--- src/rtl/seq_gen_if.sv ---
// seq_gen_if: command, table-config and status signals of seq_gen_ctrl
interface seq_gen_if #(parameter int W = 3, parameter int AW = 2);
    logic          start, pause, stop, cfg_we;
    logic [AW-1:0] cfg_addr;
    logic [W-1:0]  cfg_data, out;
    logic [AW:0]   cfg_len;
    logic [7:0]    cfg_reps;
    logic          out_valid, busy, done, cfg_err;
    modport master (output start, pause, stop, cfg_we, cfg_addr, cfg_data, cfg_len, cfg_reps,
                    input  out, out_valid, busy, done, cfg_err);
    modport slave  (input  start, pause, stop, cfg_we, cfg_addr, cfg_data, cfg_len, cfg_reps,
                    output out, out_valid, busy, done, cfg_err);
endinterface

--- src/rtl/seq_gen_ctrl.sv ---
// seq_gen_ctrl: plays a programmable pattern table for a set number of passes,
// with pause/resume/stop control and write protection while busy.
module seq_gen_ctrl #(parameter int DEPTH = 4, parameter int W = 3, parameter int AW = 2) (
    input logic clk,
    input logic rst,
    seq_gen_if.slave bus
);
    typedef enum logic [1:0] {IDLE, RUN, PAUSE, DONE} state_t;
    state_t        state;
    logic [W-1:0]  tab [DEPTH];
    logic [W-1:0]  run_tab [DEPTH];
    logic [AW-1:0] idx;
    logic [AW:0]   len, len_eff;
    logic [7:0]    pass, reps;
    logic          last_ent, last_pass, wr_ok;
    function automatic logic [W-1:0] def_val(input int i);
        return i == 0 ? W'(0) : i == 1 ? W'(2) : i == 2 ? W'(3) : i == 3 ? W'(5) : W'(0);
    endfunction
    always_comb begin
        len_eff   = (bus.cfg_len == '0 || bus.cfg_len > (AW+1)'(DEPTH)) ? (AW+1)'(DEPTH) : bus.cfg_len;
        last_ent  = {1'b0, idx} == len - (AW+1)'(1);
        last_pass = reps != 8'd0 && pass + 8'd1 == reps;
        wr_ok     = bus.cfg_we && !bus.busy && 32'(bus.cfg_addr) < DEPTH;
    end
    // run_tab is snapshotted at launch so a coincident write only affects later runs
    always_ff @(posedge clk or posedge rst) begin
        if (rst) begin
            state         <= IDLE;
            idx           <= '0;
            pass          <= '0;
            len           <= (AW+1)'(DEPTH);
            reps          <= '0;
            bus.out       <= '0;
            bus.out_valid <= 1'b0;
            bus.busy      <= 1'b0;
            bus.done      <= 1'b0;
            bus.cfg_err   <= 1'b0;
            for (int i = 0; i < DEPTH; i++) begin
                tab[i]     <= def_val(i);
                run_tab[i] <= def_val(i);
            end
        end else begin
            bus.done      <= 1'b0;
            bus.out_valid <= 1'b0;
            bus.cfg_err   <= bus.cfg_we && bus.busy;
            if (wr_ok) tab[bus.cfg_addr] <= bus.cfg_data;
            if (bus.stop) begin
                state    <= IDLE;
                bus.busy <= 1'b0;
            end else begin
                case (state)
                    IDLE, DONE: begin
                        bus.done <= state == DONE;
                        state    <= bus.start ? RUN : IDLE;
                        bus.busy <= bus.start;
                        if (bus.start) begin
                            idx     <= '0;
                            pass    <= '0;
                            len     <= len_eff;
                            reps    <= bus.cfg_reps;
                            run_tab <= tab;
                        end
                    end
                    RUN: begin
                        if (bus.pause && !bus.start) state <= PAUSE;
                        else begin
                            bus.out       <= run_tab[idx];
                            bus.out_valid <= 1'b1;
                            idx           <= last_ent ? '0 : idx + AW'(1);
                            if (last_ent) begin
                                pass <= pass == 8'hff ? pass : pass + 8'd1;
                                if (last_pass) begin
                                    state    <= DONE;
                                    bus.busy <= 1'b0;
                                end
                            end
                        end
                    end
                    PAUSE: state <= bus.start ? RUN : PAUSE;
                    default: state <= IDLE;
                endcase
            end
        end
    end
endmodule

--- src/flat_wrapper.sv ---
// flat-port wrapper written by rule: the top's interface ports become plain ports
module seq_gen_ctrl_flat 
#(parameter int DEPTH = 4, parameter int W = 3, parameter int AW = 2)
  (clk, rst, bus_start, bus_pause, bus_stop, bus_cfg_we, bus_cfg_addr, bus_cfg_data, bus_cfg_len, bus_cfg_reps, bus_out, bus_out_valid, bus_busy, bus_done, bus_cfg_err);
  seq_gen_if #(.W(W), .AW(AW)) bus_i ();
  input logic clk;
  input logic rst;
  input wire logic [$bits(bus_i.start)-1:0] bus_start;
  input wire logic [$bits(bus_i.pause)-1:0] bus_pause;
  input wire logic [$bits(bus_i.stop)-1:0] bus_stop;
  input wire logic [$bits(bus_i.cfg_we)-1:0] bus_cfg_we;
  input wire logic [$bits(bus_i.cfg_addr)-1:0] bus_cfg_addr;
  input wire logic [$bits(bus_i.cfg_data)-1:0] bus_cfg_data;
  input wire logic [$bits(bus_i.cfg_len)-1:0] bus_cfg_len;
  input wire logic [$bits(bus_i.cfg_reps)-1:0] bus_cfg_reps;
  output wire logic [$bits(bus_i.out)-1:0] bus_out;
  output wire logic [$bits(bus_i.out_valid)-1:0] bus_out_valid;
  output wire logic [$bits(bus_i.busy)-1:0] bus_busy;
  output wire logic [$bits(bus_i.done)-1:0] bus_done;
  output wire logic [$bits(bus_i.cfg_err)-1:0] bus_cfg_err;
  assign bus_i.start = bus_start;
  assign bus_i.pause = bus_pause;
  assign bus_i.stop = bus_stop;
  assign bus_i.cfg_we = bus_cfg_we;
  assign bus_i.cfg_addr = bus_cfg_addr;
  assign bus_i.cfg_data = bus_cfg_data;
  assign bus_i.cfg_len = bus_cfg_len;
  assign bus_i.cfg_reps = bus_cfg_reps;
  assign bus_out = bus_i.out;
  assign bus_out_valid = bus_i.out_valid;
  assign bus_busy = bus_i.busy;
  assign bus_done = bus_i.done;
  assign bus_cfg_err = bus_i.cfg_err;
  seq_gen_ctrl #(.DEPTH(DEPTH), .W(W), .AW(AW)) u_core (.clk(clk), .rst(rst), .bus(bus_i));
endmodule
--- config.mk ---
export PLATFORM = ihp-sg13g2
export DESIGN_NAME = seq_gen_ctrl_flat
export DESIGN_NICKNAME = d
export VERILOG_FILES = /design/src/rtl/seq_gen_if.sv /design/src/rtl/seq_gen_ctrl.sv /design/src/flat_wrapper.sv
export SDC_FILE = /design/constraint.sdc
export NUM_CORES = 1
export LEC_CHECK = 0
export ABC_AREA = 0
export ABC_CLOCK_PERIOD_IN_PS = 1800
export BUFFER_PORTS_ARGS = -buffer_cell sg13g2_buf_2
export CORE_MARGIN = 25
export CORE_UTILIZATION = 55
export DETAILED_ROUTE_END_ITERATION = 8
export GPL_TIMING_DRIVEN = 0
export PLACE_DENSITY = 0.78
export SYNTH_ARGS = -nofsm -noshare
export SYNTH_HDL_FRONTEND = slang
export SYNTH_SLANG_ARGS = --single-unit
--- constraint.sdc ---
create_clock -name clk -period 1.8 [get_ports clk]
set_input_delay 0.18 -clock clk [delete_from_list [all_inputs] [get_ports clk]]
set_output_delay 0.18 -clock clk [all_outputs]
set_load 0.05 [all_outputs]
==> impl_summary.log, run 1 <==
[metrics] sequential area share after synthesis: 0.553
[metrics] clock root buffer: sg13g2_buf_4
[metrics] max-capacitance violation count: 0
[metrics] Top Ports: 29
[metrics] chip width: 143 um
[metrics] area of the core: 8400 um^2
[metrics] register bit count reported by yosys: 54
[metrics] CTS tree: built
[metrics] Worst Clk Skew: 0.00653 ns
[metrics] antenna violations before repair: 0
[metrics] proportion of power drawn by the clock network: 0.140
[metrics] Overflow after GRT: 0
[metrics] ranking of synthesized cells by area: sg13g2_dfrbpq_1 55%, sg13g2_mux2_1 11%, sg13g2_o21ai_1 6.1%, sg13g2_nand2_1 3.8%, sg13g2_mux4_1 2.4%
[metrics] count of input and output buffers: 28
[metrics] layout-stage area growth over the synthesis result: 10.1%
[metrics] post-detailed-placement cell area: 5130 um^2
[metrics] number of buffers inserted by post-CTS setup repair: 0
[metrics] register area: 2650 um^2
[metrics] combinational group share of total power: 0.186
[metrics] master of the slowest instance on the critical path: sg13g2_nor4_1
[metrics] post-layout net count: 324
[metrics] Power Density: 584 nW/um^2
[metrics] total count of hold-check failures in the final report: 0
[metrics] routed vias/inst: 6.07
[metrics] worst endpoint required time: 1.93 ns
[metrics] most instantiated cells after synthesis: 54 x sg13g2_dfrbpq_1, 32 x sg13g2_o21ai_1, 29 x sg13g2_mux2_1, 25 x sg13g2_nand2_1, 16 x sg13g2_inv_1
[metrics] via count of the routed design: 1834
[metrics] global-route wire length before repair: 11800 um
[metrics] drt initial violations: 154
[metrics] largest buffer count on any clock path: 2
[metrics] largest area contributor in the netlist: sg13g2_dfrbpq_1
[metrics] final antenna diode count: 0
[metrics] antenna-violating nets left: 0
[metrics] final number of max-transition violations: 0
[metrics] number of instances in the synthesized netlist: 251
[metrics] Setup Viol. Count Final: 0
[metrics] hold_buf cts: 0
[metrics] length of routed Metal4 wiring: 83 um
[metrics] Data arrival, critical path: 1.60 ns
[metrics] aggregate global-route resource usage: 0.0522
[metrics] net switching component of the power: 624 uW
[metrics] Gates resized, CTS repair: 0
[metrics] cell-by-cell trace of the critical path: and3_1 > buf_2 > and3_1 > buf_2 > nor4_1 > a21oi_1 > nor4_1 > a21o_1
[metrics] DRC Markers: 0
[metrics] sequential power share: 0.674
[metrics] P_leak: 226 nW
[metrics] clock period minus worst slack: 1.47 ns
[metrics] number of max-fanout violations in the final report: 0
[metrics] type of origin of the critical path: flop
[metrics] fraction of final layout cells with drive strength greater than 1: 0.146
[metrics] RSZ-0062 raised after global routing: false
[metrics] Critical Path Sink Type: flop
[metrics] highest achievable clock rate: 0.680 GHz
[metrics] combined area of the multi-input logic cells: 1970 um^2
[metrics] length of the first detailed-routing pass in iterations: 4
[metrics] Tightest Hold Check Type: input pin to flop
[metrics] worst hold margin: 0.0912 ns
[metrics] Metal2 Wirelength: 4230 um
[metrics] Net Sw Frac: 0.203
[metrics] Warnings, synthesis: 1
[metrics] largest fanout of any net on the critical path: 8
[metrics] category of the critical setup timing path: flop to flop
[metrics] final non-filler cell area: 5270 um^2
[metrics] htree depth: 3
[metrics] synthesized area per cell: 19.1 um^2
[metrics] vertical die dimension: 143 um
[metrics] clock tree sinks: 54
[metrics] final cycle utilization of the critical path: 0.817
[metrics] total CTS buffers: 9
[metrics] worst-skew pair later-pin latency: 0.24 ns
[metrics] inserted tap cell count: 0
[metrics] portion of synthesized cell area occupied by the leading cell type: 0.553
[metrics] row count: 24
[metrics] vias in the first global route: 1909
[metrics] routed len/inst: 25.0 um
[metrics] predominant post-synthesis flop cell: sg13g2_dfrbpq_1
[metrics] initial core utilization: 0.570
[metrics] number of distinct library cells after synthesis: 29
[metrics] pin count of the biggest net entering global routing: 9
[metrics] Reg clk slew, reported paths: 0.05 ns
[metrics] IR drop worst, VDD: 3930 uV
[metrics] Final GP Congestion: 0.464
[metrics] Int Pwr: 2.45 mW
[metrics] most repeated cell in the gate-level netlist after synthesis: sg13g2_dfrbpq_1
[metrics] Die Outline Area: 20500 um^2
[metrics] sum of negative setup slack: 0 ns
[metrics] post-synthesis net count: 273
[metrics] outcome: complete, no violations
[metrics] Syn Std Cell Area: 4790 um^2
[metrics] fraction of the core area covered by cells at the end of the flow: 0.627
[metrics] placed wire-length estimate after detailed placement: 5870 um
[metrics] final-layout fill cell count: 406
[metrics] total wire length: 7550 um
[metrics] transition time of the tightest slew-check pin: 0.406 ns
[metrics] Max stage delay on crit path: 0.28 ns
[metrics] Metal3 layer wire length in the routed design: 3240 um
[metrics] Slew headroom: 0.838
-- kinds of logic after synthesis --
kind of cell	count (synthesis)	synth area share
simple gates	85	0.157
flops	54	0.553
compound gates	47	0.0936
mux	32	0.134
buf+inv	24	0.0353
xor+xnor	9	0.0273
-- power by group through the flow --
stage | Sequential [mW] | Combinational [mW] | Clock, mW
2_1_floorplan | 2.12 | 0.399 | 0
3_3_place_gp | 2.10 | 0.553 | 0
3_5_place_dp | 2.10 | 0.574 | 0
4_1_cts | 2.08 | 0.576 | 0.449
5_1_grt | 2.10 | 0.621 | 0.489
6_report | 2.08 | 0.572 | 0.431
-- critical path: cells and delay by family (launching register included) --
kind	cells	cell delay [ns]
buffers and inverters	2	0.20
AO/OA/AOI/OAI	2	0.25
AND/OR/NAND/NOR	4	0.67
flip-flops	1	0.24
-- metrics by stage --
| step | setup slack, ns | power (mW) | std cells |
|---|---|---|---|
| finish | 0.329 | 3.08 | 302 |
| global route | 0.199 | 3.21 | 302 |
| CTS | 0.320 | 3.10 | 302 |
| detailed placement | 0.341 | 2.67 | 291 |
| global placement | 0.0578 | 2.65 | 279 |
| floorplan | 0.466 | 2.52 | 251 |
-- flip-flops by register name (all words and copies together), names as in the netlist --
signal and cells:
u_core.bus.out_valid 1, u_core.bus.busy 1, u_core.bus.cfg_err 1, u_core.idx 2, u_core.bus.done 1, u_core.tab 12
u_core.bus.out 3, u_core.len 3, u_core.run_tab 12, u_core.reps 8, u_core.state 2, u_core.pass 8
-- final timing paths --
kind / start / end / slack, ns / cells past startpoint
max in group asynchronous: rst / u_core.reps[0]$_DFFE_PP0P_ / 1.02 / 5
min in group asynchronous: rst / u_core.run_tab[9]$_DFFE_PP0P_ / 0.46 / 4
min: bus_cfg_data[1] / u_core.tab[4]$_DFFE_PP1P_ / 0.09 / 2
min reg2reg: u_core.tab[7]$_DFFE_PP1P_ / u_core.run_tab[7]$_DFFE_PP1P_ / 0.29 / 2
max: u_core.pass[1]$_DFFE_PP0P_ / u_core.state[1]$_DFFE_PP0P_ / 0.33 / 8
max reg2reg: u_core.pass[1]$_DFFE_PP0P_ / u_core.state[1]$_DFFE_PP0P_ / 0.33 / 8
-- final cells by class --
| class | instances | share of cell area |
|---|---|---|
| Clock inverter | 2 | 0.00207 |
| Timing Repair Buffer | 40 | 0.0647 |
| Buffer | 8 | 0.0155 |
| Clock buffer | 9 | 0.0248 |
| Sequential cell | 54 | 0.502 |
| Inverter | 16 | 0.0165 |
| Multi-Input combinational cell | 173 | 0.374 |
-- placed cells by master (no fill, tap or decap) --
cell type	count
sg13g2_mux2_1	29
sg13g2_o21ai_1	32
sg13g2_nor4_2	1
sg13g2_xor2_1	6
sg13g2_inv_1	18
sg13g2_xnor2_1	3
sg13g2_or2_1	3
sg13g2_buf_8	1
sg13g2_a22oi_1	2
sg13g2_mux4_1	3
sg13g2_nand2_1	25
sg13g2_a21oi_1	9
sg13g2_and3_1	2
sg13g2_buf_4	9
sg13g2_nor4_1	5
sg13g2_nor3_1	7
sg13g2_and2_1	4
sg13g2_a21o_2	1
sg13g2_dfrbpq_1	54
sg13g2_buf_2	32
sg13g2_buf_1	15
sg13g2_nor2_1	12
sg13g2_a221oi_1	1
sg13g2_nand4_1	2
sg13g2_nand2b_1	4
sg13g2_a21o_1	2
sg13g2_nand3_1	8
sg13g2_or4_1	1
sg13g2_nor2b_1	8
sg13g2_nand3b_1	3
-- metal layers --
metal   track usage  share of wire
Metal3       0.0808           0.43
Metal4            0          0.011
Metal5            0              0
Metal2        0.134           0.56
Note: power is estimated with default switching activity, not from simulation.
==> run 2: changes to the inputs <==
ABC_AREA = 1   (was 0)
ABC_CLOCK_PERIOD_IN_PS = 1230   (was 1800)
CORE_UTILIZATION = 52   (was 55)
PLACE_DENSITY = 0.77   (was 0.78)
clock period = 1.23 ns   (was 1.8 ns; I/O delays follow)
==> impl_summary.log, run 2 <==
[metrics] outcome: complete, but fails checks
[metrics] failing checks: negative setup slack
[metrics] register bit count reported by yosys: 54
[metrics] total wire length: 8500 um
[metrics] buffer and inverter count on the worst path: 1
[metrics] Slew headroom: 0.897
[metrics] cell type group with the largest total delay on the critical path: simple AND/OR/NAND/NOR gates
[metrics] worst-skew pair later-pin latency: 0.24 ns
[metrics] largest area contributor in the netlist: sg13g2_dfrbpq_1
[metrics] post-synthesis net count: 300
[metrics] Die Outline Area: 20800 um^2
[metrics] clock period minus worst slack: 1.36 ns
[metrics] most repeated cell in the gate-level netlist after synthesis: sg13g2_nand2_1
[metrics] antenna violations before repair: 0
[metrics] Syn Std Cell Area: 4600 um^2
[metrics] worst endpoint required time: 1.35 ns
[metrics] clock tree sinks: 54
[metrics] vertical die dimension: 144 um
[metrics] largest registers in the final layout: u_core.run_tab (12), u_core.tab (12)
[metrics] Top Ports: 29
[metrics] placed wire-length estimate after detailed placement: 6090 um
[metrics] Int Pwr: 3.53 mW
[metrics] routed len/inst: 23.7 um
[metrics] via count of the routed design: 2143
[metrics] layout-stage area growth over the synthesis result: 18.6%
[metrics] Net Sw Frac: 0.218
[metrics] ranking of synthesized cells by area: sg13g2_dfrbpq_1 57%, sg13g2_nand2_1 9.1%, sg13g2_o21ai_1 6.1%, sg13g2_mux2_1 5.9%, sg13g2_nor2_1 3.9%
[metrics] Most Frequent Cell on Critical Path: sg13g2_nand2_1
[metrics] Critical Path Sink Type: flop
[metrics] drt initial violations: 144
[metrics] transition time of the tightest slew-check pin: 0.259 ns
[metrics] number of distinct library cells after synthesis: 20
[metrics] area of the core: 8490 um^2
[metrics] antenna-violating nets left: 0
[metrics] max-capacitance violation count: 0
[metrics] final cycle utilization of the critical path: 1.11
[metrics] vias in the first global route: 2114
[metrics] inserted tap cell count: 0
[metrics] type of origin of the critical path: flop
[metrics] sum of negative setup slack: -0.261 ns
[metrics] clock root buffer: sg13g2_buf_4
[metrics] length of the first detailed-routing pass in iterations: 4
[metrics] Overflow after GRT: 0
[metrics] Reg clk slew, reported paths: 0.05 ns
[metrics] Data arrival, critical path: 1.48 ns
[metrics] Power Density: 826 nW/um^2
[metrics] Max stage delay on crit path: 0.20 ns
[metrics] sequential power share: 0.675
[metrics] number of cells on the worst reg-to-reg path: 13
[metrics] commonest non-fill, non-tap cell in the layout: sg13g2_dfrbpq_1
[metrics] total count of hold-check failures in the final report: 0
[metrics] number of instances in the synthesized netlist: 278
[metrics] IR drop worst, VDD: 10100 uV
[metrics] RSZ-0062 raised after global routing: true
[metrics] number of max-fanout violations in the final report: 0
[metrics] htree depth: 3
[metrics] final number of max-transition violations: 0
[metrics] Worst Clk Skew: 0.00498 ns
[metrics] Final GP Congestion: 0.470
[metrics] predominant post-synthesis flop cell: sg13g2_dfrbpq_1
[metrics] aggregate global-route resource usage: 0.0563
[metrics] P_leak: 221 nW
[metrics] portion of synthesized cell area occupied by the leading cell type: 0.574
[metrics] CTS tree: built
[metrics] final-layout fill cell count: 421
[metrics] net switching component of the power: 983 uW
[metrics] final non-filler cell area: 5460 um^2
[metrics] proportion of power drawn by the clock network: 0.141
[metrics] global-route wire length before repair: 13400 um
[metrics] synthesized area per cell: 16.6 um^2
[metrics] cell-by-cell trace of the critical path: nand2_2 > nor2_2 > buf_1 > nand2_1 > nand2_1 > xor2_1 > nand3_1 > nor2_1 > nand3_1 > nand2_1 > nand2_1 > nand2_1 > nand2_1
[metrics] largest fanout of any net on the critical path: 3
[metrics] most used cells in the layout excluding fill and tap cells: 50 x sg13g2_dfrbpq_1, 45 x sg13g2_nand2_1, 38 x sg13g2_buf_1
[metrics] fraction of final layout cells with drive strength greater than 1: 0.192
[metrics] initial core utilization: 0.542
[metrics] final antenna diode count: 0
[metrics] master of the slowest instance on the critical path: sg13g2_dfrbpq_2
[metrics] Hold Path Cell Cnt: 3
[metrics] total CTS buffers: 9
[metrics] total power: 4.51 mW
[metrics] Warnings, synthesis: 1
[metrics] routed vias/inst: 5.97
[metrics] Levels on crit path: 13
[metrics] row count: 24
[metrics] pin count of the biggest net entering global routing: 9
[metrics] post-detailed-placement cell area: 4960 um^2
[metrics] category of the critical setup timing path: flop to flop
[metrics] count of input and output buffers: 28
[metrics] Tightest Hold Check Type: input pin to flop
[metrics] fin worst setup slack: -0.131 ns
[metrics] largest buffer count on any clock path: 2
[metrics] most instantiated cells after synthesis: 58 x sg13g2_nand2_1, 54 x sg13g2_dfrbpq_1, 32 x sg13g2_inv_1, 31 x sg13g2_o21ai_1, 25 x sg13g2_nor2_1
[metrics] Setup Viol. Count Final: 2
[metrics] highest achievable clock rate: 0.735 GHz
[metrics] DRC Markers: 0
[metrics] sequential area share after synthesis: 0.574
[metrics] combinational group share of total power: 0.184
[metrics] post-layout net count: 381
[metrics] fraction of the core area covered by cells at the end of the flow: 0.643
[metrics] chip width: 144 um
run 2: cell types whose count changed after synthesis, sizes merged, moves of 6 or more:
| cell | delta |
|---|---|
| nor4 | -6 |
| mux2 | -14 |
| inv | +16 |
| nand2 | +33 |
| nand3 | +8 |
| a21oi | +6 |
| nor2b | -7 |
| nor2 | +14 |
run 2: per-stage QoR:
stage          setup WS, ns  hold slack (ns)  cells
2_1_floorplan        0.0667            0.182    278
4_1_cts             -0.0168           0.0321    350
3_3_place_gp         -0.121            0.272    306
3_5_place_dp         -0.261            0.280    319
5_1_grt              -0.222           0.0156    359
6_report             -0.131           0.0391    359
run 2: routing by layer:
metal | vias up | GRT usage | part of all wire | wire length, um
Metal1 | 1117 | - | - | -
Metal4 | 0 | 0 | 0.041 | 350
Metal2 | 959 | 0.153 | 0.56 | 4730
Metal3 | 67 | 0.0806 | 0.40 | 3430
Metal5 | - | 0 | 0 | 0
run 2: path summary, 6_finish.rpt:
path                                                from                        endpoint  slack (ns)
max in group asynchronous                            rst       u_core.idx[0]$_DFFE_PP0P_        0.24
min in group asynchronous                            rst  u_core.bus.out_valid$_DFF_PP0_        0.24
setup reg to reg              u_core.pass[0]$_DFFE_PP0P_     u_core.bus.busy$_DFFE_PP0P_       -0.13
setup / recovery              u_core.pass[0]$_DFFE_PP0P_     u_core.bus.busy$_DFFE_PP0P_       -0.13
hold / removal                                bus_cfg_we    u_core.bus.cfg_err$_DFF_PP0_        0.04
hold reg to reg            u_core.run_tab[3]$_DFFE_PP1P_   u_core.run_tab[3]$_DFFE_PP1P_        0.30
run 2: final cells by class:
| cell class | count | area (um^2) | share of cell area |
|---|---|---|---|
| inverter | 32 | 176 | 0.0322 |
| multi-input combinational | 187 | 1810 | 0.332 |
| clock buffer | 9 | 131 | 0.0239 |
| sequential | 54 | 2650 | 0.486 |
| clock inverter | 2 | 10.9 | 0.00199 |
| timing repair buffer | 71 | 626 | 0.115 |
| buffer | 4 | 54.4 | 0.00997 |
run 2: kinds of logic (layout without fill, tap and decap cells):
family,after synthesis,in the layout,synth area share
AND/OR/NAND/NOR,116,116,0.200
AO/OA/AOI/OAI,48,48,0.0953
XOR/XNOR,8,8,0.0252
flip-flops,54,54,0.574
buffers and inverters,37,118,0.0457
multiplexers,15,15,0.0591
run 2: power by group through the flow:
stage	Combinational [mW]	Clock (mW)	Sequential [mW]
2_1_floorplan	0.477	0	3.11
3_3_place_gp	0.713	0	3.06
3_5_place_dp	0.753	0	3.07
4_1_cts	0.806	0.646	3.05
5_1_grt	0.924	0.716	3.08
6_report	0.831	0.635	3.05
run 2: repair_timing:
item | 4_1_cts | 5_1_grt
hold buffers | 0 | 0
setup buffers | 21 | 11
pin swaps | 12 | 8
resized for setup | 24 | 12
setup endpoints to repair | 16 | 19
run 2: worst min-delay path: stages:
cell and delay (ns):
sg13g2_buf_2 0.06, sg13g2_nand2_1 0.04, sg13g2_inv_1 0.02
==> run 3: changes to the inputs <==
HOLD_SLACK_MARGIN = 0.08   (was not set)
MAX_ROUTING_LAYER = Metal4   (was not set)
==> impl_summary.log, run 3 (synthesis results as in run 2) <==
[metrics] outcome: complete, but fails checks
[metrics] failing checks: negative setup slack
[metrics] area of the core: 8490 um^2
[metrics] Worst Clk Skew: 0.00479 ns
[metrics] cell type group with the largest total delay on the critical path: simple AND/OR/NAND/NOR gates
[metrics] Overflow after GRT: 0
[metrics] Reg clk slew, reported paths: 0.05 ns
[metrics] largest fanout of any net on the critical path: 4
[metrics] Final GP Congestion: 0.575
[metrics] total count of hold-check failures in the final report: 0
[metrics] number of max-fanout violations in the final report: 0
[metrics] worst endpoint required time: 1.35 ns
[metrics] Tightest Hold Check Type: input pin to flop
[metrics] clock period minus worst slack: 1.42 ns
[metrics] transition time of the tightest slew-check pin: 0.260 ns
[metrics] most used cells in the layout excluding fill and tap cells: 50 x sg13g2_dfrbpq_1, 45 x sg13g2_nand2_1, 37 x sg13g2_buf_1
[metrics] routed vias/inst: 5.85
[metrics] Critical Path Sink Type: flop
[metrics] Die Outline Area: 20800 um^2
[metrics] category of the critical setup timing path: flop to flop
[metrics] layout-stage area growth over the synthesis result: 24.0%
[metrics] initial core utilization: 0.542
[metrics] RSZ-0062 raised after global routing: true
[metrics] vias in the first global route: 2212
[metrics] row count: 24
[metrics] IR drop worst, VDD: 10100 uV
[metrics] Max stage delay on crit path: 0.21 ns
[metrics] P_leak: 212 nW
[metrics] via count of the routed design: 2195
[metrics] final antenna diode count: 0
[metrics] highest achievable clock rate: 0.705 GHz
[metrics] Crit Reg-Reg Endpoint: u_core.bus.busy$_DFFE_PP0P_
[metrics] length of the first detailed-routing pass in iterations: 4
[metrics] clock root buffer: sg13g2_buf_4
[metrics] final cycle utilization of the critical path: 1.15
[metrics] max-capacitance violation count: 0
[metrics] count of input and output buffers: 28
[metrics] aggregate global-route resource usage: 0.0817
[metrics] start point of the worst hold path: bus_cfg_len[2]
[metrics] pin count of the biggest net entering global routing: 9
[metrics] vertical die dimension: 144 um
[metrics] Data arrival, critical path: 1.54 ns
[metrics] Most Frequent Cell on Critical Path: sg13g2_nand2_1
[metrics] total power: 4.55 mW
[metrics] total wire length: 8870 um
[metrics] Top Ports: 29
[metrics] Critical R2R Launch: u_core.pass[1]$_DFFE_PP0P_
[metrics] worst-skew pair later-pin latency: 0.24 ns
[metrics] chip width: 144 um
[metrics] CTS tree: built
[metrics] final non-filler cell area: 5710 um^2
[metrics] cell-by-cell trace of the critical path: nand2_2 > nor2_2 > buf_1 > nand2_1 > nand2_1 > xor2_1 > nand3_1 > nor2_1 > nand3_1 > nand2_1 > nand2_1 > nand2_1 > nand2_1
[metrics] post-layout net count: 397
[metrics] post-detailed-placement cell area: 4960 um^2
[metrics] Slew headroom: 0.896
[metrics] placed wire-length estimate after detailed placement: 6090 um
[metrics] buffer and inverter count on the worst path: 1
[metrics] Hold Path Cell Cnt: 4
[metrics] fraction of final layout cells with drive strength greater than 1: 0.187
[metrics] clock tree sinks: 54
[metrics] inserted tap cell count: 0
[metrics] number of cells on the worst reg-to-reg path: 13
[metrics] final number of max-transition violations: 0
[metrics] largest registers in the final layout: u_core.run_tab (12), u_core.tab (12)
[metrics] register-to-register setup slack: -0.19 ns
[metrics] type of origin of the critical path: flop
[metrics] htree depth: 3
[metrics] drt initial violations: 142
[metrics] largest buffer count on any clock path: 2
[metrics] total CTS buffers: 9
[metrics] antenna-violating nets left: 0
[metrics] Setup Viol. Count Final: 2
[metrics] master of the slowest instance on the critical path: sg13g2_dfrbpq_2
[metrics] DRC Markers: 0
[metrics] sum of negative setup slack: -0.368 ns
[metrics] capture endpoint of the worst hold path: u_core.len[0]$_DFFE_PP0P_
[metrics] commonest non-fill, non-tap cell in the layout: sg13g2_dfrbpq_1
[metrics] global-route wire length before repair: 14000 um
[metrics] routed len/inst: 23.6 um
[metrics] Power Density: 797 nW/um^2
[metrics] fin worst setup slack: -0.189 ns
[metrics] antenna violations before repair: 0
==> run 3: changes by cell type in the layout (fill, tap and decap cells not counted), sizes merged <==
cell         before  now
dlygate4sd3       0   16
==> run 3: layer usage <==
layer	vias up	GRT usage	routed length, um
Metal1	1147	-	-
Metal2	982	0.159	5030
Metal3	66	0.0828	3460
Metal4	0	0.00279	371
Metal5	-	-	0
==> run 3: how the worst max path moves through the flow <==
stage	from	to	slack (ns)	cells past startpoint
after floorplan	u_core.pass[0]$_DFFE_PP0P_	u_core.bus.busy$_DFFE_PP0P_	0.07	10
after global placement	u_core.pass[0]$_DFFE_PP0P_	u_core.pass[1]$_DFFE_PP0P_	-0.12	6
after detailed placement	u_core.state[0]$_DFFE_PP0P_	u_core.reps[7]$_DFFE_PP0P_	-0.26	8
after CTS	u_core.pass[1]$_DFFE_PP0P_	u_core.bus.busy$_DFFE_PP0P_	-0.02	13
after global routing	u_core.pass[0]$_DFFE_PP0P_	u_core.bus.busy$_DFFE_PP0P_	-0.32	13
final	u_core.pass[1]$_DFFE_PP0P_	u_core.bus.busy$_DFFE_PP0P_	-0.19	13
==> run 3: area by class of cell <==
| type | count | area (um^2) |
|---|---|---|
| clock inverters | 2 | 10.9 |
| multi-input cells | 187 | 1810 |
| flip-flops and latches | 54 | 2650 |
| repair buffers | 87 | 880 |
| inverters | 32 | 176 |
| plain buffers | 4 | 49.0 |
| clock buffers | 9 | 131 |
| fillers | 395 | 2780 |
==> run 3: where the power goes <==
part / switching, mW / internal (mW)
clock network: 0.364 / 0.275
logic: 0.465 / 0.397
registers: 0.165 / 2.88
==> run 3: what timing repair did <==
item | in CTS | in global routing
setup endpoints to repair | 16 | 19
setup buffers | 21 | 11
hold buffers | 16 | 0
resized for setup | 24 | 11
hold endpoints to repair | 18 | 0
pin swaps | 12 | 9
==> run 3: metrics by stage <==
| step | std cells | worst slack (ns) | util | hold WS (ns) |
|---|---|---|---|---|
| floorplan | 278 | 0.0667 | - | 0.182 |
| global placement | 306 | -0.121 | 0.572 | 0.272 |
| detailed placement | 319 | -0.261 | 0.584 | 0.280 |
| CTS | 366 | -0.0168 | 0.659 | 0.0931 |
| global route | 375 | -0.324 | 0.672 | 0.0905 |
| finish | 375 | -0.189 | 0.672 | 0.102 |
==> run 3: worst reg2reg max path, stage by stage, from the launching register on <==
cell             delay (ns)
sg13g2_dfrbpq_2        0.21
sg13g2_nand2_2         0.06
sg13g2_nor2_2          0.08
sg13g2_buf_1           0.08
sg13g2_nand2_1         0.08
sg13g2_nand2_1         0.10
sg13g2_xor2_1          0.14
sg13g2_nand3_1         0.12
sg13g2_nor2_1          0.09
sg13g2_nand3_1         0.15
sg13g2_nand2_1         0.07
sg13g2_nand2_1         0.06
sg13g2_nand2_1         0.04
sg13g2_nand2_1         0.05
